<file path="config.mk">
export PLATFORM = asap7
export DESIGN_NAME = shift_step_sequencer
export DESIGN_NICKNAME = d
export VERILOG_FILES = /design/src/rtl/shift_step_sequencer.sv
export SDC_FILE = /design/constraint.sdc
export NUM_CORES = 1
export LEC_CHECK = 0
export BUFFER_PORTS_ARGS = -buffer_cell BUFx3_ASAP7_75t_R
export CAP_MARGIN = 20
export CORE_UTILIZATION = 48
export CORNER = BC
export CTS_CLUSTER_SIZE = 24
export DETAILED_ROUTE_END_ITERATION = 10
export GPL_TIMING_DRIVEN = 1
export PLACE_DENSITY = 0.81
export SLEW_MARGIN = 20
export SYNTH_ARGS = -nofsm -noshare
export SYNTH_HDL_FRONTEND = slang
export SYNTH_SLANG_ARGS = --single-unit
export TNS_END_PERCENT = 30
</file>
<file path="constraint.sdc">
# times in ps, capacitances in fF
create_clock -name clk -period 200 [get_ports clk]
set_input_delay 40 -clock clk [delete_from_list [all_inputs] [get_ports clk]]
set_output_delay 40 -clock clk [all_outputs]
set_load 1 [all_outputs]
</file>
<file path="src/rtl/shift_step_sequencer.sv">
// Multi-cycle front end for the 8-bit combinational shifter: applies a 0..31
// position shift as chunks of at most 8 and returns the result over valid/ready.
module shift_step_sequencer #(
   parameter int WIDTH = 8,
   parameter int AMT_W = 5
) (
   input  logic             clk,
   input  logic             nrst,
   input  logic             in_valid,
   output logic             in_ready,
   input  logic [WIDTH-1:0] in_data,
   input  logic [AMT_W-1:0] in_amt,
   input  logic             in_lr,
   input  logic             in_ar,
   input  logic             in_rot,
   output logic [WIDTH-1:0] sh_i,
   output logic [3:0]       sh_n,
   output logic             sh_lr,
   output logic             sh_ar,
   output logic             sh_rot,
   input  logic [WIDTH-1:0] sh_o,
   output logic             out_valid,
   input  logic             out_ready,
   output logic [WIDTH-1:0] out_data,
   output logic             busy
);

   localparam logic [1:0] S_IDLE = 2'd0;
   localparam logic [1:0] S_STEP = 2'd1;
   localparam logic [1:0] S_DONE = 2'd2;

   localparam logic [AMT_W-1:0] MAX_CHUNK = AMT_W'(8);

   logic [1:0]       state;
   logic [WIDTH-1:0] work;
   logic [AMT_W-1:0] remaining;
   logic             lr_q;
   logic             ar_q;
   logic             rot_q;

   logic             accept;
   logic [AMT_W-1:0] eff_amt;
   logic [AMT_W-1:0] rem_next;
   logic [3:0]       chunk;

   assign in_ready  = (state == S_IDLE);
   assign accept    = in_valid & in_ready;
   assign busy      = (state != S_IDLE);
   assign out_valid = (state == S_DONE);
   assign out_data  = (state == S_DONE) ? work : '0;

   // Outside STEP the shifter sees a zero amount, so sh_o simply mirrors work.
   assign sh_i   = work;
   assign sh_n   = (state == S_STEP) ? chunk : 4'd0;
   assign sh_lr  = lr_q;
   assign sh_ar  = ar_q;
   assign sh_rot = rot_q;

   // NOTE: every variable written here gets a default first, so no path can
   // leave it holding its old value and infer a latch.
   always_comb begin
      chunk = remaining[3:0];
      if (remaining > MAX_CHUNK) begin
         chunk = 4'd8;
      end
      // A rotate by a multiple of 8 is the identity, so only the low bits matter.
      eff_amt = in_amt;
      if (in_rot) begin
         eff_amt = {{(AMT_W-3){1'b0}}, in_amt[2:0]};
      end
      rem_next = remaining - AMT_W'(chunk);
   end

   // NOTE: sequential state is updated with non-blocking assignments so every
   // register samples the pre-edge values, independent of statement order.
   always_ff @(posedge clk or negedge nrst) begin
      if (!nrst) begin
         state     <= S_IDLE;
         work      <= '0;
         remaining <= '0;
         lr_q      <= 1'b0;
         ar_q      <= 1'b0;
         rot_q     <= 1'b0;
      end else begin
         case (state)
            S_IDLE: begin
               if (accept) begin
                  work      <= in_data;
                  remaining <= eff_amt;
                  lr_q      <= in_lr;
                  ar_q      <= in_ar;
                  rot_q     <= in_rot;
                  state     <= (eff_amt != '0) ? S_STEP : S_DONE;
               end
            end
            S_STEP: begin
               work      <= sh_o;
               remaining <= rem_next;
               if (rem_next == '0) begin
                  state <= S_DONE;
               end
            end
            S_DONE: begin
               if (out_ready) begin
                  state <= S_IDLE;
               end
            end
            default: begin
               state <= S_IDLE;
            end
         endcase
      end
   end

endmodule

</file>
==> results of run 1 <==
==> cell usage in the layout (no fill, tap or decap), types with 2 or more instances in the layout <==
master                   Yosys  layout
AOI211x1_ASAP7_75t_R         2       2
BUFx3_ASAP7_75t_R            1      57
BUFx2_ASAP7_75t_R            5       3
AND3x1_ASAP7_75t_R          18      18
AO21x1_ASAP7_75t_R          14      14
OA21x2_ASAP7_75t_R           4       4
AO22x1_ASAP7_75t_R           8       8
TIEHIx1_ASAP7_75t_R          1      18
AND4x1_ASAP7_75t_R           5       5
INVx2_ASAP7_75t_R            2       2
AO32x1_ASAP7_75t_R           3       3
DFFASRHQNx1_ASAP7_75t_R     18      18
NAND2x1_ASAP7_75t_R          2       2
AND2x2_ASAP7_75t_R           4       3
INVx1_ASAP7_75t_R           21      20
==> registers in the layout (all words and copies together), names as in the netlist <==
name,cells
sh_i,8
remaining,5
state,2
sh_ar,1
sh_lr,1
sh_rot,1
==> logic make-up (layout without fill, tap and decap cells) <==
kind of cell / Yosys count / in the layout
buf+inv: 29 / 85
flops: 18 / 18
other cells: 1 / 18
compound gates: 33 / 33
simple gates: 34 / 34
==> power by group <==
group,switching [W],internal [W]
Combinational,0.000247,0.000278
Clock,0.0000429,0.0000428
Sequential,0.0000413,0.000228
Total,0.000331,0.000549
==> worst max path at each step <==
stage	startpoint	endpoint	slack, ps	depth (start not counted)
2_1_floorplan	state[0]	sh_n[0]	36	4
3_3_place_gp	state[1]	remaining[0]	30	4
3_5_place_dp	state[1]	remaining[1]	25	4
4_1_cts	state[1]	sh_n[0]	-9	4
5_1_grt	state[1]	sh_n[0]	-5	4
6_report	state[1]	sh_n[0]	-2	4
==> per-stage QoR <==
stage                     total power, W  TNS, ps
after floorplan                 0.000598        0
after global placement          0.000769        0
after detailed placement        0.000776        0
after CTS                       0.000866    -27.2
after global routing            0.000912    -18.7
final                           0.000880    -5.17
==> metal layers <==
layer,vias to the layer above,global-route usage,part of all wire
M7,-,0,0
M6,0,0,0
M5,0,0.0325,0.061
M4,33,0.0269,0.13
M3,112,0.172,0.48
M2,676,0.165,0.33
M1,526,-,-
==> cell type report <==
cell class              instances  area, um2
multi-input cells              67       6.82
tie cells                      18      0.787
flip-flops and latches         18       6.82
clock buffers                   4      0.394
inverters                      23       1.06
well taps                      40       1.17
fillers                       171       7.84
repair buffers                 58       5.13
==> worst reg2reg max path, delay by kind of cell (launching register included) <==
family | cells | stage delay, ps
buffers and inverters | 1 | 32
flip-flops | 1 | 51
AND/OR/NAND/NOR | 1 | 22
AO/OA/AOI/OAI | 2 | 59
==> what timing repair did <==
item / 4_1_cts / 5_1_grt
setup buffers: 0 / 3
endpoints found under the setup margin: 13 / 14
pin swaps: 3 / 0
gates resized for setup: 2 / 1
==> impl_table.tex, run 1 <==
\begin{tabular}{lr}
\hline
Metric & Value \\
\hline
\multicolumn{2}{l}{\textbf{Synthesis}} \\
Sequential area share after synthesis & 0.451 \\
Most common cell in the netlist & INVx1\_ASAP7\_75t\_R \\
Async S/R FF share, synth & 1.00 \\
Yosys reg bits & 18 \\
Commonest cells post-synth & 21 x INVx1\_ASAP7\_75t\_R, 18 x AND3x1\_ASAP7\_75t\_R, 18 x DFFASRHQNx1\_ASAP7\_75t\_R \\
Average size of a mapped cell & 0.131 um2 \\
Total standard cell area after synthesis & 15.1 um2 \\
Synthesized instance count & 115 \\
Complex-gate fraction of the synthesized area & 0.238 \\
Top\_reg\_cell synth & DFFASRHQNx1\_ASAP7\_75t\_R \\
Arithmetic-cell share of the synthesized area counting full adders, half adders and majority gates & 0 \\
Post-synthesis share of cell area spent on xor and xnor gates & 0 \\
Share of the synthesized area in the top cell type & 0.451 \\
Cell taking the most area after synthesis & DFFASRHQNx1\_ASAP7\_75t\_R \\
Top post-synthesis cells by area & DFFASRHQNx1\_ASAP7\_75t\_R 45\%, AND3x1\_ASAP7\_75t\_R 10\%, AO21x1\_ASAP7\_75t\_R 8.1\% \\
Ys Warns & 1 \\
Largest family of logic cells by synthesized area & compound AO/OA/AOI/OAI gates \\
Post-synthesis simple-gate area fraction & 0.209 \\
Post-synthesis cell type count & 22 \\
\multicolumn{2}{l}{\textbf{Routing}} \\
Wire length on M3 & 180 um \\
Avg WL per Cell & 1.64 um \\
Total wirelength of the detailed-routed design & 375 um \\
Routed length on M4 & 49 um \\
Drc violations & 0 \\
Routed vias & approximately 1,300 \\
ANT nets after route & 0 \\
Initial drt markers & 9 \\
M2 Routed Length & 122 um \\
Average vias per placed instance & between 5 and 6 \\
TritonRoute pass-1 iters & 2 \\
\multicolumn{2}{l}{\textbf{Flow run}} \\
Number of max-cap violations & 0 \\
\multicolumn{2}{l}{\textbf{Die}} \\
Initial cell density of the core & 0.503 \\
Std cell rows & 20 \\
Height of the chip & 7.61 um \\
Top Ports & 54 \\
Total Die Area & 57.9 um2 \\
Die extent in x & 7.61 um \\
Core outline area & approximately 30 um2 \\
\multicolumn{2}{l}{\textbf{CTS}} \\
Maximum number of buffers from clock root to sink & 2 \\
Clock-pin slew on the worst setup and hold paths & 23 ps \\
Max H-tree Level & 1 \\
Number of buffers inserted during clock tree synthesis & 3 \\
Hold\_buf cts & 0 \\
Clock root buffer master & BUFx2\_ASAP7\_75t\_R \\
TritonCTS clock tree & built \\
Clock latency at the later pin of the worst-skew pair & approximately 33 ps \\
Clk sink count & 18 \\
\multicolumn{2}{l}{\textbf{Timing}} \\
Setup Skew & 2.84 ps \\
Time the worst path needs with I/O delays and setup & between 200 and 250 ps \\
Worst slack on hold paths & around 4.1 ps \\
F\_max & about 4900 MHz \\
Final critical-path share of the clock period & 1.01 \\
Pin slew with the least headroom to its limit & 44.8 ps \\
Number of pins exceeding their max-slew limit in the final report & 0 \\
RSZ-0062 raised after global routing & true \\
Finish-stage setup viols & 3 \\
Total count of hold-check failures in the final report & 0 \\
Final setup margin & -2.41 ps \\
Worst slew slack as a fraction of its limit & 0.860 \\
\multicolumn{2}{l}{\textbf{Critical path}} \\
Path depth of the worst reg2reg path & 4 \\
Crit-path max FO & 5 \\
Critical path buffer and inverter count & 2 \\
Largest delay contributor family on the critical path & flip-flops \\
Startpoint types & register \\
Ordered list of cells on the worst path & BUFx6f, AND2x4, AND4x1, BUFx3 \\
Critical register-to-register path startpoint & state[0] \\
Endpoint kind of the worst setup timing path & output port \\
Delay of the slowest critical-path stage & 58 ps \\
Setup Crit Path Kind & register to output port \\
CP required & 160 ps \\
Cell with the biggest individual delay on the critical path & DFFASRHQNx1\_ASAP7\_75t\_R \\
Worst reg2reg setup slack & 36 ps \\
Endpoint of the most critical register-to-register path & remaining[2] \\
Critical path data arrival time & $\sim$160 ps \\
\multicolumn{2}{l}{\textbf{Placement}} \\
Weighted congestion at the end of routability-driven global placement & 0.468 \\
Cell area after placement & about 21 um2 \\
Number of port buffers & 53 \\
Place WS & between 20 and 25 ps \\
Placed cell count & 221 \\
HPWL after detailed placement & between 200 and 300 um \\
\multicolumn{2}{l}{\textbf{Pwr}} \\
P per Cell Area & about 40,000 nW/um2 \\
Worst IR drop on VDD & 16.5 mV \\
Leakage & between 10 and 15 nW \\
\multicolumn{2}{l}{\textbf{Layout}} \\
Post-route non-filler standard cell count & around 230 \\
Fraction of layout instances using a drive strength above 1 & 0.415 \\
Finished layout cell area & about 22 um2 \\
Post-layout utilization of the core & 0.739 \\
Ant. Diodes & 0 \\
Number of nets in the finished design & 217 \\
Area growth from synthesis to layout & 46.8\% \\
\multicolumn{2}{l}{\textbf{Global routing}} \\
Wire length of the first global-routing pass & between 600 and 700 um \\
Number of global-route vias before repair & 1,365 \\
Overflow after GRT & 0 \\
Pin count of the biggest net entering global routing & 22 \\
Global Route Usage Sum & 0.0811 \\
\multicolumn{2}{l}{\textbf{Min path}} \\
Class of the worst hold path & input pin to asynchronous set/reset pin \\
\multicolumn{2}{l}{\textbf{Outcome}} \\
Result of the run & finished, violations left \\
Failing checks & negative setup slack \\
\hline
\end{tabular}
No activity file was read; power rests on OpenSTA's default activity.
==> run 2, diff against run 1 <==
SLEW_MARGIN = not set   (was 20)
clock period = 190 ps   (was 200 ps; I/O delays follow)
==> impl_table.tex, run 2 (same netlist as run 1, synthesis figures left out) <==
\begin{tabular}{lr}
\hline
Metric & Value \\
\hline
\multicolumn{2}{l}{\textbf{Placement}} \\
HPWL after detailed placement & around 310 um \\
Placed cell count & 223 \\
Weighted congestion at the end of routability-driven global placement & 0.481 \\
Number of port buffers & 53 \\
Place WS & 32.3 ps \\
\multicolumn{2}{l}{\textbf{Global routing}} \\
Pin count of the biggest net entering global routing & 22 \\
Wire length of the first global-routing pass & 633 um \\
Number of global-route vias before repair & approximately 1,400 \\
Global Route Usage Sum & 0.0847 \\
Overflow after GRT & 0 \\
\multicolumn{2}{l}{\textbf{Routing}} \\
Avg WL per Cell & between 1.5 and 2 um \\
TritonRoute pass-1 iters & 3 \\
ANT nets after route & 0 \\
Routed vias & 1,376 \\
Average vias per placed instance & 5.93 \\
Initial drt markers & 17 \\
Total wirelength of the detailed-routed design & 383 um \\
Drc violations & 0 \\
\multicolumn{2}{l}{\textbf{Pwr}} \\
Comb power frac & 0.608 \\
Fraction of power spent switching nets & 0.371 \\
Sequential Power Share & 0.297 \\
Internal power summed over all cells & 0.000593 W \\
Leakage & 11.6 nW \\
Part of the power in the clock network & 0.095 \\
P per Cell Area & between 40,000 and 50,000 nW/um2 \\
Psw & around 0.00035 W \\
Worst IR drop on VDD & between 15 and 20 mV \\
\multicolumn{2}{l}{\textbf{CTS}} \\
Number of buffers inserted during clock tree synthesis & 3 \\
TritonCTS clock tree & built \\
Max H-tree Level & 1 \\
Clock-pin slew on the worst setup and hold paths & 23 ps \\
Maximum number of buffers from clock root to sink & 2 \\
Clock latency at the later pin of the worst-skew pair & approximately 33 ps \\
Clk sink count & 18 \\
Clock root buffer master & BUFx2\_ASAP7\_75t\_R \\
\multicolumn{2}{l}{\textbf{Critical path}} \\
Startpoint types & register \\
CP required & 152 ps \\
Setup Crit Path Kind & register to output port \\
Crit path from & state[1] \\
Critical register-to-register path startpoint & state[1] \\
Path depth of the worst reg2reg path & 4 \\
Critical path data arrival time & 154 ps \\
Crit-path max FO & 5 \\
Endpoint kind of the worst setup timing path & output port \\
Worst reg2reg setup slack & 34 ps \\
\multicolumn{2}{l}{\textbf{Die}} \\
Core outline area & 30.0 um2 \\
Height of the chip & 7.61 um \\
Std cell rows & 20 \\
Die extent in x & 7.61 um \\
Initial cell density of the core & 0.503 \\
Top Ports & 54 \\
Total Die Area & 57.9 um2 \\
\multicolumn{2}{l}{\textbf{Layout}} \\
Fraction of layout instances using a drive strength above 1 & 0.422 \\
Area growth from synthesis to layout & 49.0\% \\
Highest-count cells in the layout ignoring fill and taps & 59 x BUFx3\_ASAP7\_75t\_R, 21 x INVx1\_ASAP7\_75t\_R, 18 x AND3x1\_ASAP7\_75t\_R, 18 x DFFASRHQNx1\_ASAP7\_75t\_R, 18 x TIEHIx1\_ASAP7\_75t\_R \\
Most common cell after layout, fill and taps aside & BUFx3\_ASAP7\_75t\_R \\
Number of nets in the finished design & roughly 220 \\
Fill cells & 175 \\
Ant. Diodes & 0 \\
Post-route non-filler standard cell count & between 200 and 250 \\
Flip-flop count of the largest register, all copies and words added & 8 \\
\multicolumn{2}{l}{\textbf{Flow run}} \\
Number of max-cap violations & 0 \\
\multicolumn{2}{l}{\textbf{Timing}} \\
Worst slew slack as a fraction of its limit & 0.827 \\
Pin slew with the least headroom to its limit & 55.2 ps \\
Number of pins exceeding their max-slew limit in the final report & 0 \\
Setup Skew & approximately 2.4 ps \\
Total count of hold-check failures in the final report & 0 \\
Worst slack on hold paths & 14.2 ps \\
Final setup margin & -1.92 ps \\
RSZ-0062 raised after global routing & true \\
Finish-stage setup viols & 9 \\
Final critical-path share of the clock period & 1.01 \\
F\_max & 5210 MHz \\
Time the worst path needs with I/O delays and setup & 192 ps \\
\multicolumn{2}{l}{\textbf{Outcome}} \\
Result of the run & finished, violations left \\
Failing checks & negative setup slack \\
\multicolumn{2}{l}{\textbf{Min path}} \\
Class of the worst hold path & input pin to asynchronous set/reset pin \\
\hline
\end{tabular}
run 2: power by group through the flow:
| stage | Sequential, W | Clock (W) | Combinational, W |
|---|---|---|---|
| final | 0.000280 | 0.0000898 | 0.000573 |
| after global routing | 0.000283 | 0.0000964 | 0.000599 |
| after CTS | 0.000280 | 0.0000917 | 0.000574 |
| after detailed placement | 0.000284 | 0 | 0.000538 |
| after global placement | 0.000283 | 0 | 0.000531 |
| after floorplan | 0.000287 | 0 | 0.000342 |
run 2: worst paths after layout:
path / to
worst max-delay path: sh_n[2]
worst min-delay path: sh_i[2]
worst max register to register: remaining[0]
worst min register to register: sh_rot
max in group asynchronous: remaining[4]
min in group clk: remaining[2]
run 2: layout make-up:
class,instances,area [um2],area share
Clock buffer,4,0.394,0.0175
Inverter,23,1.04,0.0460
Multi-Input combinational cell,67,6.82,0.303
Sequential cell,18,6.82,0.303
Tap cell,40,1.17,0.0518
Tie cell,18,0.787,0.0350
Timing Repair Buffer,62,5.50,0.244
run 2: per-layer routing:
layer / routed length, um / track usage
M2: 115 / 0.164
M3: 196 / 0.189
M4: 47 / 0.0254
M5: 23 / 0.0332
M6: 0 / 0
M7: 0 / 0
run 2: worst max-delay path, cell delays in order, from the launching register on:
cell and delay, ps:
DFFASRHQNx1_ASAP7_75t_R 48, BUFx3_ASAP7_75t_R 20, AND2x4_ASAP7_75t_R 15, AND4x1_ASAP7_75t_R 23, BUFx3_ASAP7_75t_R 13
run 2: timing repair:
item / CTS / global route
setup buffers: 4 / 0
resized for setup: 4 / 0
pin swaps: 2 / 1
hold buffers: 0 / 1
setup endpoints to repair: 12 / 14
hold endpoints to repair: 0 / 1
run 2: through the flow:
stage                      util  TNS, ps  total power [W]  instance area [um2]
after floorplan               -        0         0.000629                 15.9
after global placement    0.718        0         0.000814                 21.6
after detailed placement  0.718        0         0.000822                 21.6
after CTS                 0.748    -14.8         0.000946                 22.5
after global routing      0.750    -87.6         0.000978                 22.5
final                     0.750    -10.1         0.000943                 22.5
